## src/rtl/alu_ctrl_stage.sv

```systemverilog
// Registered, handshaked ALU-control decode stage. It maps opcode/funct3/funct7 to an ALU op code,
// optionally decodes RV32M, holds M ops for a fixed latency, and supports stall and flush.
module alu_ctrl_stage #(
  parameter int unsigned ALUOP_W  = 5,
  parameter bit          ENABLE_M = 1'b1,
  parameter int unsigned MUL_LAT  = 3,
  parameter int unsigned DIV_LAT  = 33
) (
  input  logic               clk,
  input  logic               reset_n,
  input  logic               flush,
  input  logic               in_valid,
  output logic               in_ready,
  input  logic [6:0]         opcode,
  input  logic [2:0]         funct3,
  input  logic [6:0]         funct7,
  output logic               out_valid,
  input  logic               out_ready,
  output logic [ALUOP_W-1:0] alu_op,
  output logic               is_muldiv,
  output logic               illegal
);

  localparam int unsigned MAX_LAT = (MUL_LAT > DIV_LAT) ? MUL_LAT : DIV_LAT;
  localparam int unsigned CNT_W   = (MAX_LAT > 1) ? $clog2(MAX_LAT) : 1;
  localparam logic [CNT_W-1:0] MUL_LOAD = CNT_W'(MUL_LAT - 1);
  localparam logic [CNT_W-1:0] DIV_LOAD = CNT_W'(DIV_LAT - 1);

  localparam logic [6:0] OPC_NOOP      = 7'b0000000;
  localparam logic [6:0] OPC_LUI       = 7'b0110111;
  localparam logic [6:0] OPC_AUIPC     = 7'b0010111;
  localparam logic [6:0] OPC_JAL       = 7'b1101111;
  localparam logic [6:0] OPC_JALR      = 7'b1100111;
  localparam logic [6:0] OPC_BRANCH    = 7'b1100011;
  localparam logic [6:0] OPC_LOAD      = 7'b0000011;
  localparam logic [6:0] OPC_STORE     = 7'b0100011;
  localparam logic [6:0] OPC_ARI_ITYPE = 7'b0010011;
  localparam logic [6:0] OPC_ARI_RTYPE = 7'b0110011;

  localparam logic [6:0] F7_BASE = 7'b0000000;
  localparam logic [6:0] F7_ALT  = 7'b0100000;
  localparam logic [6:0] F7_MD   = 7'b0000001;

  localparam logic [3:0] ALU_ADD    = 4'd0;
  localparam logic [3:0] ALU_SUB    = 4'd1;
  localparam logic [3:0] ALU_AND    = 4'd2;
  localparam logic [3:0] ALU_OR     = 4'd3;
  localparam logic [3:0] ALU_XOR    = 4'd4;
  localparam logic [3:0] ALU_SLT    = 4'd5;
  localparam logic [3:0] ALU_SLL    = 4'd6;
  localparam logic [3:0] ALU_SLTU   = 4'd7;
  localparam logic [3:0] ALU_SRL    = 4'd8;
  localparam logic [3:0] ALU_SRA    = 4'd9;
  localparam logic [3:0] ALU_COPY_B = 4'd11;
  localparam logic [3:0] ALU_XXX    = 4'd15;

  typedef enum logic [1:0] {S_IDLE, S_BUSY, S_FULL} state_e;

  state_e             state_q, state_d;
  logic [CNT_W-1:0]   cnt_q, cnt_d;
  logic [ALUOP_W-1:0] alu_op_q, alu_op_d;
  logic               is_muldiv_q, is_muldiv_d;
  logic               illegal_q, illegal_d;

  logic [4:0] dec_op;
  logic       dec_md;
  logic       dec_ill;
  logic       accept;

  function automatic logic [3:0] base_op(input logic [2:0] f3);
    case (f3)
      3'b000:  base_op = ALU_ADD;
      3'b001:  base_op = ALU_SLL;
      3'b010:  base_op = ALU_SLT;
      3'b011:  base_op = ALU_SLTU;
      3'b100:  base_op = ALU_XOR;
      3'b101:  base_op = ALU_SRL;
      3'b110:  base_op = ALU_OR;
      default: base_op = ALU_AND;
    endcase
  endfunction

  // Field decode; illegal encodings collapse to ALU_XXX
  always_comb begin
    dec_op  = {1'b0, ALU_XXX};
    dec_md  = 1'b0;
    dec_ill = 1'b0;
    case (opcode)
      OPC_LUI: dec_op = {1'b0, ALU_COPY_B};
      OPC_AUIPC, OPC_BRANCH, OPC_LOAD, OPC_STORE, OPC_JAL, OPC_JALR:
        dec_op = {1'b0, ALU_ADD};
      OPC_NOOP: dec_op = {1'b0, ALU_XXX};
      OPC_ARI_RTYPE: begin
        if (funct7 == F7_BASE) begin
          dec_op = {1'b0, base_op(funct3)};
        end else if (funct7 == F7_ALT && funct3 == 3'b000) begin
          dec_op = {1'b0, ALU_SUB};
        end else if (funct7 == F7_ALT && funct3 == 3'b101) begin
          dec_op = {1'b0, ALU_SRA};
        end else if (funct7 == F7_MD && ENABLE_M) begin
          dec_op = {2'b10, funct3};
          dec_md = 1'b1;
        end else begin
          dec_ill = 1'b1;
        end
      end
      OPC_ARI_ITYPE: begin
        case (funct3)
          3'b001: begin
            if (funct7 == F7_BASE) dec_op = {1'b0, ALU_SLL};
            else dec_ill = 1'b1;
          end
          3'b101: begin
            if (funct7 == F7_BASE) dec_op = {1'b0, ALU_SRL};
            else if (funct7 == F7_ALT) dec_op = {1'b0, ALU_SRA};
            else dec_ill = 1'b1;
          end
          default: dec_op = {1'b0, base_op(funct3)};
        endcase
      end
      default: dec_ill = 1'b1;
    endcase
  end

  assign in_ready = !flush && (state_q == S_IDLE || (state_q == S_FULL && out_ready));
  assign accept   = in_valid && in_ready;

  // Next state: consume/countdown first, then a new accept overrides, flush overrides all
  always_comb begin
    state_d     = state_q;
    cnt_d       = cnt_q;
    alu_op_d    = alu_op_q;
    is_muldiv_d = is_muldiv_q;
    illegal_d   = illegal_q;
    case (state_q)
      S_BUSY: begin
        if (cnt_q == '0) state_d = S_FULL;
        else cnt_d = cnt_q - CNT_W'(1);
      end
      S_FULL: if (out_ready) state_d = S_IDLE;
      default: ;
    endcase
    if (accept) begin
      alu_op_d    = ALUOP_W'(dec_op);
      is_muldiv_d = dec_md;
      illegal_d   = dec_ill;
      if (dec_md) begin
        state_d = S_BUSY;
        cnt_d   = funct3[2] ? DIV_LOAD : MUL_LOAD;
      end else begin
        state_d = S_FULL;
        cnt_d   = '0;
      end
    end
    if (flush) begin
      state_d = S_IDLE;
      cnt_d   = '0;
    end
  end

  always_ff @(posedge clk or negedge reset_n) begin
    if (!reset_n) begin
      state_q     <= S_IDLE;
      cnt_q       <= '0;
      alu_op_q    <= ALUOP_W'(ALU_XXX);
      is_muldiv_q <= 1'b0;
      illegal_q   <= 1'b0;
    end else begin
      state_q     <= state_d;
      cnt_q       <= cnt_d;
      alu_op_q    <= alu_op_d;
      is_muldiv_q <= is_muldiv_d;
      illegal_q   <= illegal_d;
    end
  end

  assign out_valid = (state_q == S_FULL);
  assign alu_op    = alu_op_q;
  assign is_muldiv = is_muldiv_q;
  assign illegal   = illegal_q;

endmodule
```

## config.mk

```make
export PLATFORM = ihp-sg13g2
export DESIGN_NAME = alu_ctrl_stage
export DESIGN_NICKNAME = d
export VERILOG_FILES = /design/src/rtl/alu_ctrl_stage.sv
export SDC_FILE = /design/constraint.sdc
export NUM_CORES = 1
export LEC_CHECK = 0
export ABC_CLOCK_PERIOD_IN_PS = 3300
export BUFFER_PORTS_ARGS = -buffer_cell sg13g2_buf_2
export CAP_MARGIN = 40
export CORE_AREA = 20 20 83 86
export DETAILED_ROUTE_END_ITERATION = 7
export DIE_AREA = 0 0 103 106
export GPL_TIMING_DRIVEN = 0
export PLACE_DENSITY = 0.79
export SLEW_MARGIN = 30
export SYNTH_ARGS = -nofsm -noshare
export SYNTH_HDL_FRONTEND = slang
export SYNTH_SLANG_ARGS = --single-unit
```

## constraint.sdc

```tcl
create_clock -name clk -period 3.3 [get_ports clk]
set_input_delay 0.33 -clock clk [delete_from_list [all_inputs] [get_ports clk]]
set_output_delay 0.33 -clock clk [all_outputs]
set_load 0.05 [all_outputs]
```

## ihp-sg13g2_excerpts/config.mk

```make
# From ihp-sg13g2/config.mk (excerpt)
# A value set with ?= is a default, which the design's own settings replace.
export DONT_USE_CELLS += \
sg13g2_lgcp_1 \
sg13g2_sighold \
sg13g2_slgcp_1 \
sg13g2_dfrbp_2
export IO_PLACER_V ?= Metal2
export IO_PLACER_H ?= Metal3
export CORE_MARGIN ?= 17.5
export PLACE_DENSITY ?= 0.65
export MIN_ROUTING_LAYER    ?= Metal2
export MAX_ROUTING_LAYER    ?= Metal5
```

## ihp-sg13g2_excerpts/tech.lef

```lef
# From ihp-sg13g2/lef/sg13g2_tech.lef (excerpt)
LAYER Metal2
  TYPE ROUTING ;
  DIRECTION VERTICAL ;
  PITCH 0.48 ;
  WIDTH 0.20 ;
END Metal2
LAYER Metal3
  TYPE ROUTING ;
  DIRECTION HORIZONTAL ;
  PITCH 0.42 ;
  WIDTH 0.20 ;
END Metal3
LAYER Metal4
  TYPE ROUTING ;
  DIRECTION VERTICAL ;
  PITCH 0.48 ;
  WIDTH 0.20 ;
END Metal4
LAYER Metal5
  TYPE ROUTING ;
  DIRECTION HORIZONTAL ;
  PITCH 0.42 ;
  WIDTH 0.20 ;
END Metal5
# From ihp-sg13g2/lef/sg13g2_stdcell.lef (excerpt)
SITE CoreSite
  CLASS CORE ;
  SIZE 0.48 BY 3.78 ;
END CoreSite
```

## ihp-sg13g2_excerpts/setRC.tcl

```tcl
# From ihp-sg13g2/setRC.tcl (excerpt)
# kohm/um and pF/um, for estimates until the routed wires are extracted.
set_layer_rc -layer Metal2 -resistance 2.53519E-03 -capacitance 1.69121E-04
set_layer_rc -layer Metal3 -resistance 1.54329E-03 -capacitance 1.82832E-04
set_layer_rc -layer Metal4 -resistance 6.31424E-04 -capacitance 1.66454E-04
set_layer_rc -layer Metal5 -resistance 6.84051E-04 -capacitance 8.57431E-05
set_wire_rc -signal -resistance 2.07259E-03 -capacitance 1.73072E-04
set_wire_rc -clock -resistance 2.48603E-03 -capacitance 1.44812E-04
```

## ihp-sg13g2_excerpts/cells.lib

```liberty
/* Parts of the Liberty data used for synthesis and timing (excerpt, values as in the source). It
   holds, for a selection of cell families, the type with the most total area after synthesis of the
   first run. It also covers part of the worst setup path after synthesis of the first run. Some of
   that path's arcs have their delay table, in full. Of an arc's conditions, only those that set its
   delay on the path are kept. Other cells, attributes and tables are omitted. */
/* ihp-sg13g2/lib/sg13g2_stdcell_typ_1p20V_25C.lib */
library (sg13g2_stdcell_typ_1p20V_25C) {
  delay_model : table_lookup;
  capacitive_load_unit (1,pf);
  leakage_power_unit : "1pW";
  time_unit : "1ns";
  voltage_unit : "1V";
  nom_temperature : 25;
  nom_voltage : 1.2;
  operating_conditions (sg13g2_stdcell_typ_1p20V_25C) {
    process : 1;
    temperature : 25;
    voltage : 1.2;
  }
  lu_table_template (TIMING_DELAY_7x7ds1) {
    variable_1 : input_net_transition;
    variable_2 : total_output_net_capacitance;
  }
  cell (sg13g2_a21oi_1) {
    area : 9.072;
    cell_leakage_power : 114.477;
    pin (Y) {
      direction : "output";
      function : "!((A1*A2)+B1)";
    }
    pin (A1) {
      direction : "input";
      capacitance : 0.00301392;
    }
    pin (A2) {
      direction : "input";
      capacitance : 0.00304949;
    }
    pin (B1) {
      direction : "input";
      capacitance : 0.00287829;
    }
  }
  cell (sg13g2_a221oi_1) {
    area : 14.5152;
    pin (Y) {
      direction : "output";
      function : "!((A1*A2)+(B1*B2)+C1)";
      timing () {
        related_pin : "B2";
        timing_sense : negative_unate;
        timing_type : combinational;
        when : "(A1 * !A2 * B1 * !C1)";
        cell_rise (TIMING_DELAY_7x7ds1) {
          index_1 ("0.0186, 0.0966, 0.174, 0.3294, 0.6408, 1.263, 2.5074");
          index_2 ("0.001, 0.0234, 0.039, 0.0648, 0.108, 0.18, 0.3");
          values ( \
            "0.107336, 0.3069, 0.444153, 0.670791, 1.05023, 1.68157, 2.73412", \
            "0.136267, 0.33759, 0.475176, 0.70241, 1.08132, 1.71433, 2.76564", \
            "0.157489, 0.364341, 0.502094, 0.729024, 1.10886, 1.74051, 2.79396", \
            "0.190059, 0.415989, 0.55627, 0.784059, 1.16386, 1.79589, 2.8489", \
            "0.23475, 0.5061, 0.657984, 0.894278, 1.27707, 1.90975, 2.9628", \
            "0.292029, 0.639331, 0.81966, 1.08393, 1.48967, 2.13348, 3.18669", \
            "0.375875, 0.83052, 1.06028, 1.38107, 1.84952, 2.54799, 3.6347" \
          );
        }
      }
    }
    pin (A1) {
      direction : "input";
      capacitance : 0.00296655;
    }
    pin (A2) {
      direction : "input";
      capacitance : 0.00300247;
    }
    pin (B1) {
      direction : "input";
      capacitance : 0.00292453;
    }
    pin (B2) {
      direction : "input";
      capacitance : 0.00302059;
    }
    pin (C1) {
      direction : "input";
      capacitance : 0.0028559;
    }
  }
  cell (sg13g2_dfrbpq_1) {
    area : 48.9888;
    cell_leakage_power : 510.516;
    pin (Q) {
      direction : "output";
      function : "IQ";
    }
    pin (CLK) {
      direction : "input";
      capacitance : 0.00276968;
    }
    pin (D) {
      direction : "input";
      capacitance : 0.00141962;
    }
    pin (RESET_B) {
      direction : "input";
      capacitance : 0.00508666;
    }
    ff (IQ,IQN) {
      clear : "RESET_B'";
      clocked_on : "CLK";
      next_state : "D";
    }
  }
  cell (sg13g2_nand2_1) {
    area : 7.2576;
    cell_leakage_power : 81.2456;
    pin (Y) {
      direction : "output";
      function : "!(A*B)";
    }
    pin (A) {
      direction : "input";
      capacitance : 0.00288593;
    }
    pin (B) {
      direction : "input";
      capacitance : 0.00297812;
    }
  }
  cell (sg13g2_nand2b_1) {
    area : 9.072;
    pin (Y) {
      direction : "output";
      function : "!(!A_N*B)";
      timing () {
        related_pin : "A_N";
        timing_sense : positive_unate;
        timing_type : combinational;
        cell_fall (TIMING_DELAY_7x7ds1) {
          index_1 ("0.0186, 0.0966, 0.174, 0.3294, 0.6408, 1.263, 2.5074");
          index_2 ("0.001, 0.0234, 0.039, 0.0648, 0.108, 0.18, 0.3");
          values ( \
            "0.0626503, 0.158686, 0.222765, 0.32854, 0.505194, 0.799829, 1.29049", \
            "0.0948581, 0.191487, 0.25572, 0.361616, 0.538731, 0.83314, 1.32399", \
            "0.11484, 0.211766, 0.276001, 0.381948, 0.558875, 0.853438, 1.34449", \
            "0.142651, 0.240671, 0.305152, 0.411212, 0.588038, 0.882696, 1.37386", \
            "0.179495, 0.280579, 0.34457, 0.450354, 0.627321, 0.922105, 1.41301", \
            "0.224471, 0.333789, 0.397423, 0.502937, 0.67897, 0.973889, 1.46451", \
            "0.27708, 0.403655, 0.467955, 0.573956, 0.750569, 1.04411, 1.53455" \
          );
        }
      }
    }
    pin (A_N) {
      direction : "input";
      capacitance : 0.00224218;
    }
    pin (B) {
      direction : "input";
      capacitance : 0.00302537;
    }
  }
  cell (sg13g2_nor4_1) {
    area : 10.8864;
    cell_leakage_power : 99.7618;
    pin (Y) {
      direction : "output";
      function : "!(A+B+C+D)";
    }
    pin (A) {
      direction : "input";
      capacitance : 0.00298675;
    }
    pin (B) {
      direction : "input";
      capacitance : 0.003003;
    }
    pin (C) {
      direction : "input";
      capacitance : 0.00297233;
    }
    pin (D) {
      direction : "input";
      capacitance : 0.00283259;
    }
  }
  cell (sg13g2_o21ai_1) {
    area : 9.072;
    cell_leakage_power : 126.64;
    pin (Y) {
      direction : "output";
      function : "!((A1+A2)*B1)";
    }
    pin (A1) {
      direction : "input";
      capacitance : 0.00337155;
    }
    pin (A2) {
      direction : "input";
      capacitance : 0.0033406;
    }
    pin (B1) {
      direction : "input";
      capacitance : 0.00320963;
    }
  }
  cell (sg13g2_or4_1) {
    area : 14.5152;
    pin (X) {
      direction : "output";
      function : "(A+B+C+D)";
      timing () {
        related_pin : "A";
        timing_sense : positive_unate;
        timing_type : combinational;
        cell_fall (TIMING_DELAY_7x7ds1) {
          index_1 ("0.0186, 0.0966, 0.174, 0.3294, 0.6408, 1.263, 2.5074");
          index_2 ("0.001, 0.0234, 0.039, 0.0648, 0.108, 0.18, 0.3");
          values ( \
            "0.186325, 0.273292, 0.314355, 0.376627, 0.47518, 0.635858, 0.90263", \
            "0.21251, 0.299456, 0.341238, 0.403, 0.501472, 0.662333, 0.928837", \
            "0.231399, 0.318971, 0.360401, 0.422785, 0.520952, 0.681753, 0.948369", \
            "0.259576, 0.349301, 0.391453, 0.454151, 0.552887, 0.713769, 0.980452", \
            "0.297874, 0.392412, 0.436033, 0.500334, 0.599201, 0.760749, 1.0277", \
            "0.342544, 0.448359, 0.494647, 0.560988, 0.661532, 0.823234, 1.09098", \
            "0.390952, 0.517973, 0.570618, 0.642783, 0.748923, 0.912335, 1.18113" \
          );
        }
      }
    }
    pin (A) {
      direction : "input";
      capacitance : 0.00258785;
    }
    pin (B) {
      direction : "input";
      capacitance : 0.00249715;
    }
    pin (C) {
      direction : "input";
      capacitance : 0.00246439;
    }
    pin (D) {
      direction : "input";
      capacitance : 0.00238229;
    }
  }
}
```

==> The excerpt's cells in the synthesized netlist of the first run <==
{ "synth_cell_usage": {"columns": ["cell", "count", "total_area_um2"], "rows": [
  ["dfrbpq_1", 14, 685.8],
  ["o21ai_1", 13, 117.9],
  ["nand2_1", 15, 108.9],
  ["nand2b_1", 11, 99.8],
  ["nor4_1", 9, 98.0],
  ["a21oi_1", 10, 90.7],
  ["a221oi_1", 3, 43.5],
  ["or4_1", 2, 29.0],
  ["types not in the excerpt (20)", 84, 803.5],
  ["total", 161, 2077.2]
]} }

==> Worst setup path after synthesis of the first run, arc by arc <==
OpenSTA, ideal clock, no wires.
{ "synth_path_start": {"kind": "input to register", "input_arrival_ns": 0.3300} }
{ "synth_path_arcs": {"columns": ["cell", "arc", "edges", "in_slew_ns", "fanout", "load_cap_pF", "cell_delay_ns"], "rows": [
  ["or4_1", "A -> X", "fall -> fall", 0.0000, 6, 0.0163, 0.2395],
  ["or3_1", "C -> X", "fall -> fall", 0.0845, 1, 0.0024, 0.1416],
  ["or4_1", "C -> X", "fall -> fall", 0.0330, 5, 0.0141, 0.2218],
  ["nand2b_1", "A_N -> Y", "fall -> fall", 0.0776, 1, 0.0030, 0.0954],
  ["a221oi_1", "B2 -> Y", "fall -> rise", 0.0368, 1, 0.0014, 0.1177]
]} }
{ "synth_capture": {"arrival_ns": 1.1461, "required_ns": 3.1620, "slack_ns": 2.0159} }

==> results.sh, run 1 <==
export IMPL_crit_path_top_delay_cell="or4_1"
export IMPL_netlist_area_leader_share_pct=33.02
export IMPL_die_w_um=103
export IMPL_dp_hpwl_um=3754
export IMPL_antenna_cells=0
export IMPL_grt_pass1_wl_um=7610
export IMPL_cts_sinks=14
export IMPL_worstHoldPathType="reg2reg"
export IMPL_cp_end_kind="register"
export IMPL_dieArea_um2=10920
export IMPL_grt_max_degree=9
export IMPL_reg2reg_from="state_q[1]$_DFFE_PN0P_"
export IMPL_clockBufferDepth=2
export IMPL_wire_per_inst_um=23.13
export IMPL_setup_slack_ns=1.889
export IMPL_min_period_ns=1.411
export IMPL_synth_top_area_cell="dfrbpq_1"
export IMPL_post_drt_via_cell_ratio=6.348
export IMPL_synthCells=161
export IMPL_fmax_ghz=0.7085
export IMPL_drive_gt1_share_pct=17.17
export IMPL_critPathMostFrequentCell="nand2b_1"
export IMPL_cp_buffers_inverters=2
export IMPL_grt_total_usage_pct=6.175
export IMPL_remaining_drc_errors=0
export IMPL_ant_nets=0
export IMPL_use_metal4_pct=0.5517
export IMPL_dp_slack_ns=1.757
export IMPL_place_gp_congestion=0.5411
export IMPL_clk_pin_slew_ns=0.07
export IMPL_h_tree_depth=1
export IMPL_start_util_pct=55.05
export IMPL_num_tap_cells=0
export IMPL_cts_hold_buf=0
export IMPL_r2r_cells=7
export IMPL_syn_nets=183
export IMPL_cts_made_buffers=3
export IMPL_r2r_slack_ns=1.89
export IMPL_nets=222
export IMPL_rsz0062_at_grt="no"
export IMPL_ys_warn_count=1
export IMPL_gr_usage_metal2_pct=16.97
export IMPL_synth_cell_types=28
export IMPL_p_leak_nw=95.32
export IMPL_grt_pass1_vias=1258
export IMPL_dr_pass1_iters=4
export IMPL_hold_slack_ns=0.2949
export IMPL_slew_headroom_pct=86.79
export IMPL_cts_root_buf="buf_2"
export IMPL_tns_ns=0
export IMPL_ys_ff_latch=14
export IMPL_r2r_end="cnt_q[1]$_DFFE_PN0P_"
export IMPL_synth_avg_cell_area_um2=12.90
export IMPL_io_buffers=26
export IMPL_drv_fanout=0
export IMPL_routed_wirelength_um=4580
export IMPL_path_depth=7
export IMPL_synth_common_cells="nand2_1 (15), dfrbpq_1 (14), inv_1 (13), o21ai_1 (13)"
export IMPL_finalHoldViolCount=0
export IMPL_tightest_slew_ns=0.3312
export IMPL_worstSetupPathType="reg2reg"
export IMPL_antenna_found_initial=0
export IMPL_peakVddDrop_uv=1186
export IMPL_drt_iter0_markers=69
export IMPL_clock_skew_ns=0.001222
export IMPL_crit_chain="nand2b_1 -> nand3_1 -> buf_4 -> buf_1 -> or4_1 -> nand2b_1 -> a221oi_1"
export IMPL_synth_most_common_cell="nand2_1"
export IMPL_start_kind="register"
export IMPL_cp_top_family="simple AND/OR/NAND/NOR gates"
export IMPL_cts_repair_resized=0
export IMPL_core_um2=3774
export IMPL_final_cells=198
export IMPL_period_share_pct=42.77
export IMPL_syn2layout_area_growth_pct=15.46
export IMPL_synth_area_leaders="dfrbpq_1 (33%), o21ai_1 (5.7%), nand2_1 (5.2%)"
export IMPL_synth_ff_type="dfrbpq_1"
export IMPL_busiest_layer="Metal2"
export IMPL_finalMaxSlewViolations=0
export IMPL_cts_tree="built"
export IMPL_grt_ovfl_total=0
export IMPL_rows=16
export IMPL_critPathLaunch="state_q[1]$_DFFE_PN0P_"
export IMPL_max_stage_delay_ns=0.30
export IMPL_crit_fanout=8
export IMPL_crit_required_ns=3.34
export IMPL_maxCapViolCount=0
export IMPL_worst_ep_arrival_time_ns=1.45
export IMPL_postCtsSetupRepairBufs=0
export IMPL_die_h_um=106
export IMPL_seq_area_frac_synth_pct=33.02
export IMPL_dp_cells=195
export IMPL_setup_viol=0
export IMPL_dr_total_vias=1257
export IMPL_metal3_usage_pct=8.558
export IMPL_ios=31
export IMPL_clk_latency_ns=0.17
export IMPL_syn_area_um2=2077
export IMPL_powerDensity_nw_per_um2=165.6
export IMPL_crit_end="cnt_q[1]$_DFFE_PN0P_"
export IMPL_status="complete, no violations"
[cell families (layout without fill, tap and decap cells)]
| logic type | after synthesis | count (layout) | share of synthesized area [%] |
|---|---|---|---|
| flops | 14 | 14 | 33.02 |
| simple gates | 85 | 85 | 37.56 |
| compound gates | 36 | 36 | 17.63 |
| mux | 2 | 2 | 1.747 |
| xor+xnor | 5 | 5 | 3.494 |
| buf+inv | 19 | 56 | 6.551 |
[layout make-up]
class	instances	area, um^2
Buffer	6	65.32
Clock buffer	3	27.22
Fill cell	218	1375
Inverter	13	70.76
Multi-Input combinational cell	128	1256
Sequential cell	14	685.8
Timing Repair Buffer	34	293.9
[layer usage]
layer,wire length (um),share of wire [%],vias to the layer above
Metal1,-,-,647
Metal2,2338,51,554
Metal3,1900,41,56
Metal4,341,7.4,0
Metal5,0,0,-
[cells in the final DEF (no fill, tap or decap), types with 2 or more instances in the layout]
master,count
a21oi_1,10
mux2_1,2
a21o_1,3
xnor2_1,3
a221oi_1,3
buf_1,11
nor4_1,9
or3_1,4
xor2_1,2
a22oi_1,7
or4_1,2
dfrbpq_1,14
o21ai_1,13
inv_1,13
nand2_1,15
nor2b_1,10
nor3_1,4
nand3_1,5
nand2b_1,11
buf_2,29
or2_1,4
nor2_1,11
and2_1,5
buf_4,3
[how the worst min path moves through the flow]
stage                          start                endpoint  cells after the start
4_1_cts        alu_op[0]$_DFFE_PN1P_   alu_op[0]$_DFFE_PN1P_                      2
3_5_place_dp   alu_op[0]$_DFFE_PN1P_   alu_op[0]$_DFFE_PN1P_                      2
5_1_grt                        flush  state_q[1]$_DFFE_PN0P_                      2
3_3_place_gp     illegal$_DFFE_PN0P_     illegal$_DFFE_PN0P_                      2
6_report       alu_op[1]$_DFFE_PN1P_   alu_op[1]$_DFFE_PN1P_                      2
2_1_floorplan  alu_op[2]$_DFFE_PN1P_   alu_op[2]$_DFFE_PN1P_                      2
[state kept, by name (all words and copies together), names as in the netlist]
register,count
alu_op,5
cnt_q,6
illegal,1
state_q,2
[tightest hold or removal path, cell delays in order (launching register included)]
cell and delay [ns]:
dfrbpq_1 0.19, nand2_1 0.04, o21ai_1 0.04
[report_power, final]
part	internal (mW)	total (mW)	switching, mW
Clock	0.0183	0.0494	0.0310
Combinational	0.0381	0.0966	0.0585
Sequential	0.244	0.251	0.00730
Total	0.300	0.397	0.0968
[per-stage QoR]
stage               area, um^2  total power, mW  util (%)
floorplan                 2077           0.3178         -
finish                    2399           0.3971     63.56
global placement          2313           0.3458     61.30
CTS                       2399           0.3983     63.56
detailed placement        2371           0.3518     62.84
global route              2399           0.4129     63.56
Power figures use the tool's default switching activity.
==> run 2, diff against run 1 <==
==> config.mk (replaced) <==
export PLATFORM = ihp-sg13g2
export DESIGN_NAME = alu_ctrl_stage
export DESIGN_NICKNAME = d
export VERILOG_FILES = /design/src/rtl/alu_ctrl_stage.sv
export SDC_FILE = /design/constraint.sdc
export NUM_CORES = 1
export LEC_CHECK = 0
export ABC_CLOCK_PERIOD_IN_PS = 1400
export BUFFER_PORTS_ARGS = -buffer_cell sg13g2_buf_2
export CAP_MARGIN = 40
export CORE_MARGIN = 20
export CORE_UTILIZATION = 54
export DETAILED_ROUTE_END_ITERATION = 7
export GPL_TIMING_DRIVEN = 0
export PLACE_DENSITY = 0.8
export SLEW_MARGIN = 30
export SYNTH_ARGS = -nofsm -noshare
export SYNTH_HDL_FRONTEND = slang
export SYNTH_SLANG_ARGS = --single-unit
==> constraint.sdc (replaced) <==
create_clock -name clk -period 1.4 [get_ports clk]
set_input_delay 0.14 -clock clk [delete_from_list [all_inputs] [get_ports clk]]
set_output_delay 0.14 -clock clk [all_outputs]
set_load 0.05 [all_outputs]
==> run 2 against run 1 <==
  * Non-clock buffer count is 6 higher
  * Sequential power is 140% higher
  * Die area is 4.7% lower
  * Clock skew is 0.0056 ns higher
  * Sequential share of layout area is 0.54 points lower
  * Combinational power is 140% higher
  * Worst hold slack worse by 0.18 ns
  * Register-to-register slack worse by 1.8 ns
==> results.sh, run 2 (synthesis results as in run 1) <==
export IMPL_fmax_ghz=0.7843
export IMPL_num_tap_cells=0
export IMPL_routed_wirelength_um=4420
export IMPL_dp_hpwl_um=3678
export IMPL_crit_required_ns=1.46
export IMPL_worstHoldPathType="in2reg"
export IMPL_dr_pass1_iters=4
export IMPL_post_drt_via_cell_ratio=6.167
export IMPL_grt_max_degree=9
export IMPL_clk_pin_slew_ns=0.08
export IMPL_finalHoldViolCount=0
export IMPL_die_h_um=102.0
export IMPL_cts_made_buffers=3
export IMPL_wire_per_inst_um=21.67
export IMPL_crit_fanout=8
export IMPL_period_share_pct=91.07
export IMPL_antenna_found_initial=0
export IMPL_wl_metal2_um=2541
export IMPL_dr_total_vias=1258
export IMPL_grt_pass1_vias=1209
export IMPL_final_common_cell="buf_2"
export IMPL_rows=15
export IMPL_swShare_pct=24.42
export IMPL_h_tree_depth=1
export IMPL_p_total_uw=942.1
export IMPL_p_seq_share_pct=62.9
export IMPL_start_util_pct=59.64
export IMPL_antenna_cells=0
export IMPL_remaining_drc_errors=0
export IMPL_cts_root_buf="buf_2"
export IMPL_metal3_usage_pct=7.442
export IMPL_nets=228
export IMPL_tightest_slew_ns=0.3834
export IMPL_clock_skew_ns=0.006819
export IMPL_gr_usage_metal2_pct=17.38
export IMPL_largest_reg_flops=6
export IMPL_powerDensity_nw_per_um2=384.3
export IMPL_io_buffers=26
export IMPL_max_flop_register="cnt_q"
export IMPL_cp_end_kind="register"
export IMPL_setup_viol=0
export IMPL_grt_ovfl_total=0
export IMPL_start_kind="register"
export IMPL_dr_wl_metal4_um=263
export IMPL_ios=31
export IMPL_peakVddDrop_uv=2681
export IMPL_grt_pass1_wl_um=7228
export IMPL_place_gp_congestion=0.5281
export IMPL_mostFrequentLayoutCells="buf_2 (30), buf_1 (16), nand2_1 (15)"
export IMPL_use_metal4_pct=0.2780
export IMPL_p_leak_nw=73.63
export IMPL_syn2layout_area_growth_pct=17.99
export IMPL_cts_sinks=14
export IMPL_p_switching_uw=230.0
export IMPL_finalMaxSlewViolations=0
export IMPL_slew_headroom_pct=84.71
export IMPL_busiest_layer="Metal2"
export IMPL_core_um2=3484
export IMPL_worstSetupPathType="reg2reg"
export IMPL_combPwrFrac_pct=24.8
export IMPL_cts_tree="built"
export IMPL_hold_slack_ns=0.1104
export IMPL_pwr_share_clk_pct=12.4
export IMPL_maxCapViolCount=0
export IMPL_wl_metal3_um=1615
export IMPL_p_int_uw=712.0
export IMPL_die_w_um=102.0
export IMPL_clockBufferDepth=2
export IMPL_status="complete, no violations"
export IMPL_drt_iter0_markers=83
export IMPL_ant_nets=0
export IMPL_worst_ep_arrival_time_ns=1.33
export IMPL_drive_gt1_share_pct=18.14
export IMPL_drv_fanout=0
export IMPL_clk_latency_ns=0.17
export IMPL_dieArea_um2=10410
export IMPL_grt_total_usage_pct=5.928
export IMPL_min_period_ns=1.275
-- run 2: power groups by stage --
| stage | clock network [mW] | logic (mW) | registers, mW |
|---|---|---|---|
| floorplan | 0 | 0.138 | 0.611 |
| global placement | 0 | 0.213 | 0.602 |
| detailed placement | 0 | 0.228 | 0.603 |
| CTS | 0.117 | 0.228 | 0.591 |
| global route | 0.129 | 0.252 | 0.594 |
| finish | 0.116 | 0.234 | 0.592 |
-- run 2: what timing repair did --
| action | 4_1_cts | 5_1_grt |
|---|---|---|
| pin swaps | 1 | 1 |
| setup buffers | 2 | 4 |
| hold buffers | 0 | 0 |
| resized for setup | 0 | 3 |
| hold endpoints to repair | 0 | 0 |
| endpoints found under the setup margin | 1 | 3 |
| gates cloned | 0 | 0 |
-- run 2: worst max-delay path, stage by stage, from the launching register on --
cell and delay [ns]:
dfrbpq_1 0.28, nand2b_2 0.12, nand3_1 0.07, buf_4 0.10, buf_2 0.11, or4_1 0.15, buf_1 0.08, buf_1 0.08
nand3b_1 0.09, a21oi_1 0.08
-- run 2: routing by layer --
layer   vias up  part of all wire, %
Metal2      555                   57
Metal3       45                   37
Metal4        0                  6.0
Metal1      658                    -
Metal5        -                    0
-- run 2: through the flow --
step / setup TNS, ns / util [%] / area, um^2 / instances / setup WS [ns]
floorplan: 0 / - / 2077 / 161 / 0.3059
global placement: 0 / 66.41 / 2313 / 187 / 0.1222
detailed placement: 0 / 68.07 / 2371 / 195 / 0.0003655
CTS: 0 / 69.27 / 2413 / 200 / 0.04649
global route: -0.01187 / 70.36 / 2451 / 204 / -0.01187
finish: 0 / 70.36 / 2451 / 204 / 0.1250
-- run 2: area by class of cell --
cell class              count  area, um^2
repair buffers             40       339.3
multi-input cells         128        1261
clock buffers               3       27.22
flip-flops and latches     14       687.7
fillers                   190        1032
plain buffers               6       65.32
inverters                  13       70.76
-- run 2: final timing paths --
check,start,endpoint,slack [ns],cells after the start
worst min register to register,illegal$_DFFE_PN0P_,illegal$_DFFE_PN0P_,0.29,2
min in group asynchronous,reset_n,state_q[0]$_DFFE_PN0P_,0.35,2
worst max register to register,state_q[1]$_DFFE_PN0P_,state_q[1]$_DFFE_PN0P_,0.12,9
worst min-delay path,flush,state_q[1]$_DFFE_PN0P_,0.11,2
worst max-delay path,state_q[1]$_DFFE_PN0P_,state_q[1]$_DFFE_PN0P_,0.12,9
max in group asynchronous,reset_n,alu_op[3]$_DFFE_PN1P_,0.76,3
==> run 3, diff against run 2 <==
--- a/config.mk
+++ b/config.mk
@@ -5,14 +5,15 @@
 export SDC_FILE = /design/constraint.sdc
 export NUM_CORES = 1
 export LEC_CHECK = 0
-export ABC_CLOCK_PERIOD_IN_PS = 1400
+export ABC_CLOCK_PERIOD_IN_PS = 1050
 export BUFFER_PORTS_ARGS = -buffer_cell sg13g2_buf_2
 export CAP_MARGIN = 40
 export CORE_MARGIN = 20
-export CORE_UTILIZATION = 54
+export CORE_UTILIZATION = 49
 export DETAILED_ROUTE_END_ITERATION = 7
 export GPL_TIMING_DRIVEN = 0
-export PLACE_DENSITY = 0.8
+export MAX_ROUTING_LAYER = Metal4
+export PLACE_DENSITY = 0.77
 export SLEW_MARGIN = 30
 export SYNTH_ARGS = -nofsm -noshare
 export SYNTH_HDL_FRONTEND = slang
==> constraint.sdc (replaced) <==
create_clock -name clk -period 1.05 [get_ports clk]
set_input_delay 0.105 -clock clk [delete_from_list [all_inputs] [get_ports clk]]
set_output_delay 0.105 -clock clk [all_outputs]
set_load 0.05 [all_outputs]
==> run 3 against run 2 <==
  * The flow now finishes with violations (setup timing)
  * Non-clock buffer count increased by 6
  * Maximum frequency rose by 17%
  * Routed wire length rose by 6.5%
  * Global-route usage up 2.3 points
  * Die area rose by 6.1%
  * Core utilization down 4.9 points
  * First-iteration DRC count fell by 4.8%
  * Clock-buffer cell count unchanged
  * Total power is 38% higher
  * Sequential cell count is the same
  * Clock power increased by 41%
  * Register-to-register slack worse by 0.16 ns
  * Largest power group unchanged
==> results.sh, run 3 (synthesis results as in run 1) <==
export IMPL_finalMaxSlewViolations=0
export IMPL_mostFrequentLayoutCells="buf_2 (32), buf_1 (19), nand2_1 (15)"
export IMPL_crit_chain="or2_1 -> nor4_2 -> a221oi_1 -> nand3b_1 -> a21oi_1"
export IMPL_cp_buffers_inverters=0
export IMPL_cp_top_family="simple AND/OR/NAND/NOR gates"
export IMPL_clk_latency_ns=0.18
export IMPL_grt_total_usage_pct=8.277
export IMPL_num_tap_cells=0
export IMPL_min_period_ns=1.089
export IMPL_setup_slack_ns=-0.03873
export IMPL_clock_skew_ns=0.005699
export IMPL_cts_sinks=14
export IMPL_finalHoldViolCount=0
export IMPL_final_cell_area_um2=2567
export IMPL_max_stage_delay_ns=0.25
export IMPL_cts_made_buffers=3
export IMPL_status="complete, but fails checks"
export IMPL_start_util_pct=53.01
export IMPL_pwr_share_clk_pct=12.6
export IMPL_cts_root_buf="buf_2"
export IMPL_cts_hold_buf=0
export IMPL_wire_per_inst_um=22.41
export IMPL_ant_nets=0
export IMPL_core_um2=3919
export IMPL_post_drt_via_cell_ratio=6.171
export IMPL_crit_fanout=4
export IMPL_dieArea_um2=11050
export IMPL_dr_pass1_iters=4
export IMPL_p_total_mw=1.299
export IMPL_rsz0062_at_grt="yes"
export IMPL_swShare_pct=25.28
export IMPL_routed_wirelength_um=4706
export IMPL_slew_headroom_pct=89.97
export IMPL_h_tree_depth=1
export IMPL_cts_tree="built"
export IMPL_dr_total_vias=1296
export IMPL_hold_slack_ns=0.07133
export IMPL_period_share_pct=103.7
export IMPL_maxCapViolCount=0
export IMPL_clockBufferDepth=2
export IMPL_ios=31
export IMPL_nets=234
export IMPL_max_flop_register="cnt_q"
export IMPL_drv_fanout=0
export IMPL_crit_required_ns=1.12
export IMPL_antenna_found_initial=0
export IMPL_setup_viol=3
export IMPL_drt_iter0_markers=79
export IMPL_grt_max_degree=9
export IMPL_p_leak_nw=97.80
export IMPL_grt_ovfl_total=0
export IMPL_r2r_slack_ns=-0.04
export IMPL_place_gp_congestion=0.6480
export IMPL_powerDensity_nw_per_um2=505.8
export IMPL_violations="setup timing"
export IMPL_grt_pass1_vias=1266
export IMPL_cp_end_kind="register"
export IMPL_worstSetupPathType="reg2reg"
export IMPL_crit_path_top_delay_cell="nor4_2"
export IMPL_fmax_ghz=0.9185
export IMPL_tightest_slew_ns=0.2515
export IMPL_clk_pin_slew_ns=0.08
export IMPL_p_seq_share_pct=60.3
export IMPL_antenna_cells=0
export IMPL_largest_reg_flops=6
export IMPL_syn2layout_area_growth_pct=23.58
export IMPL_tns_ns=-0.09724
export IMPL_p_int_uw=970.2
export IMPL_die_w_um=105.1
export IMPL_grt_pass1_wl_um=7351
export IMPL_drive_gt1_share_pct=24.29
export IMPL_dpl_cell_area_um2=2371
export IMPL_start_kind="register"
export IMPL_dp_hpwl_um=3549
export IMPL_worst_ep_arrival_time_ns=1.16
export IMPL_worstHoldPathType="in2reg"
export IMPL_io_buffers=26
export IMPL_p_switching_uw=328.2
export IMPL_die_h_um=105.1
export IMPL_combPwrFrac_pct=27.1
export IMPL_rows=16
export IMPL_post_route_util_pct=65.51
export IMPL_peakVddDrop_uv=1448
export IMPL_remaining_drc_errors=0
export IMPL_final_common_cell="buf_2"
-- run 3: stage by stage --
| stage | instances | setup slack, ns |
|---|---|---|
| 4_1_cts | 207 | -0.01736 |
| 2_1_floorplan | 161 | -0.02470 |
| 5_1_grt | 210 | -0.09543 |
| 6_report | 210 | -0.03873 |
| 3_5_place_dp | 195 | -0.3113 |
| 3_3_place_gp | 187 | -0.1873 |
-- run 3: final timing paths --
kind                                  startpoint                endpoint  depth (start not counted)
min                                        flush  state_q[1]$_DFFE_PN0P_                          2
max in group asynchronous                reset_n    cnt_q[5]$_DFFE_PN0P_                          2
max reg2reg                 cnt_q[1]$_DFFE_PN0P_  state_q[1]$_DFFE_PN0P_                          5
max                         cnt_q[1]$_DFFE_PN0P_  state_q[1]$_DFFE_PN0P_                          5
min in group asynchronous                reset_n   alu_op[4]$_DFFE_PN0P_                          2
min reg2reg                alu_op[2]$_DFFE_PN1P_   alu_op[2]$_DFFE_PN1P_                          2
-- run 3: layout make-up --
type / instances / area (um^2)
multi-input cells: 128 / 1315
inverters: 13 / 72.58
flip-flops and latches: 14 / 693.1
clock buffers: 3 / 27.22
repair buffers: 46 / 393.7
plain buffers: 6 / 65.32
fillers: 210 / 1352
-- run 3: repair_timing --
action	4_1_cts	5_1_grt
setup buffers	9	5
endpoints found under the setup margin	9	13
gates resized for setup	6	13
pin swaps	4	7
-- run 3: layer usage --
| layer | vias up | wire [um] | part of all wire (%) | track usage [%] |
|---|---|---|---|---|
| Metal1 | 673 | - | - | - |
| Metal2 | 555 | 2419 | 51 | 15.89 |
| Metal3 | 68 | 1952 | 41 | 8.699 |
| Metal4 | 0 | 334 | 7.1 | 0.09005 |
| Metal5 | - | 0 | 0 | - |
-- run 3: power by group through the flow --
stage / sequential (mW) / combinational, mW / clock, mW
floorplan: 0.814 / 0.184 / 0
global placement: 0.802 / 0.285 / 0
detailed placement: 0.804 / 0.299 / 0
CTS: 0.784 / 0.327 / 0.161
global route: 0.784 / 0.386 / 0.182
finish: 0.784 / 0.352 / 0.163
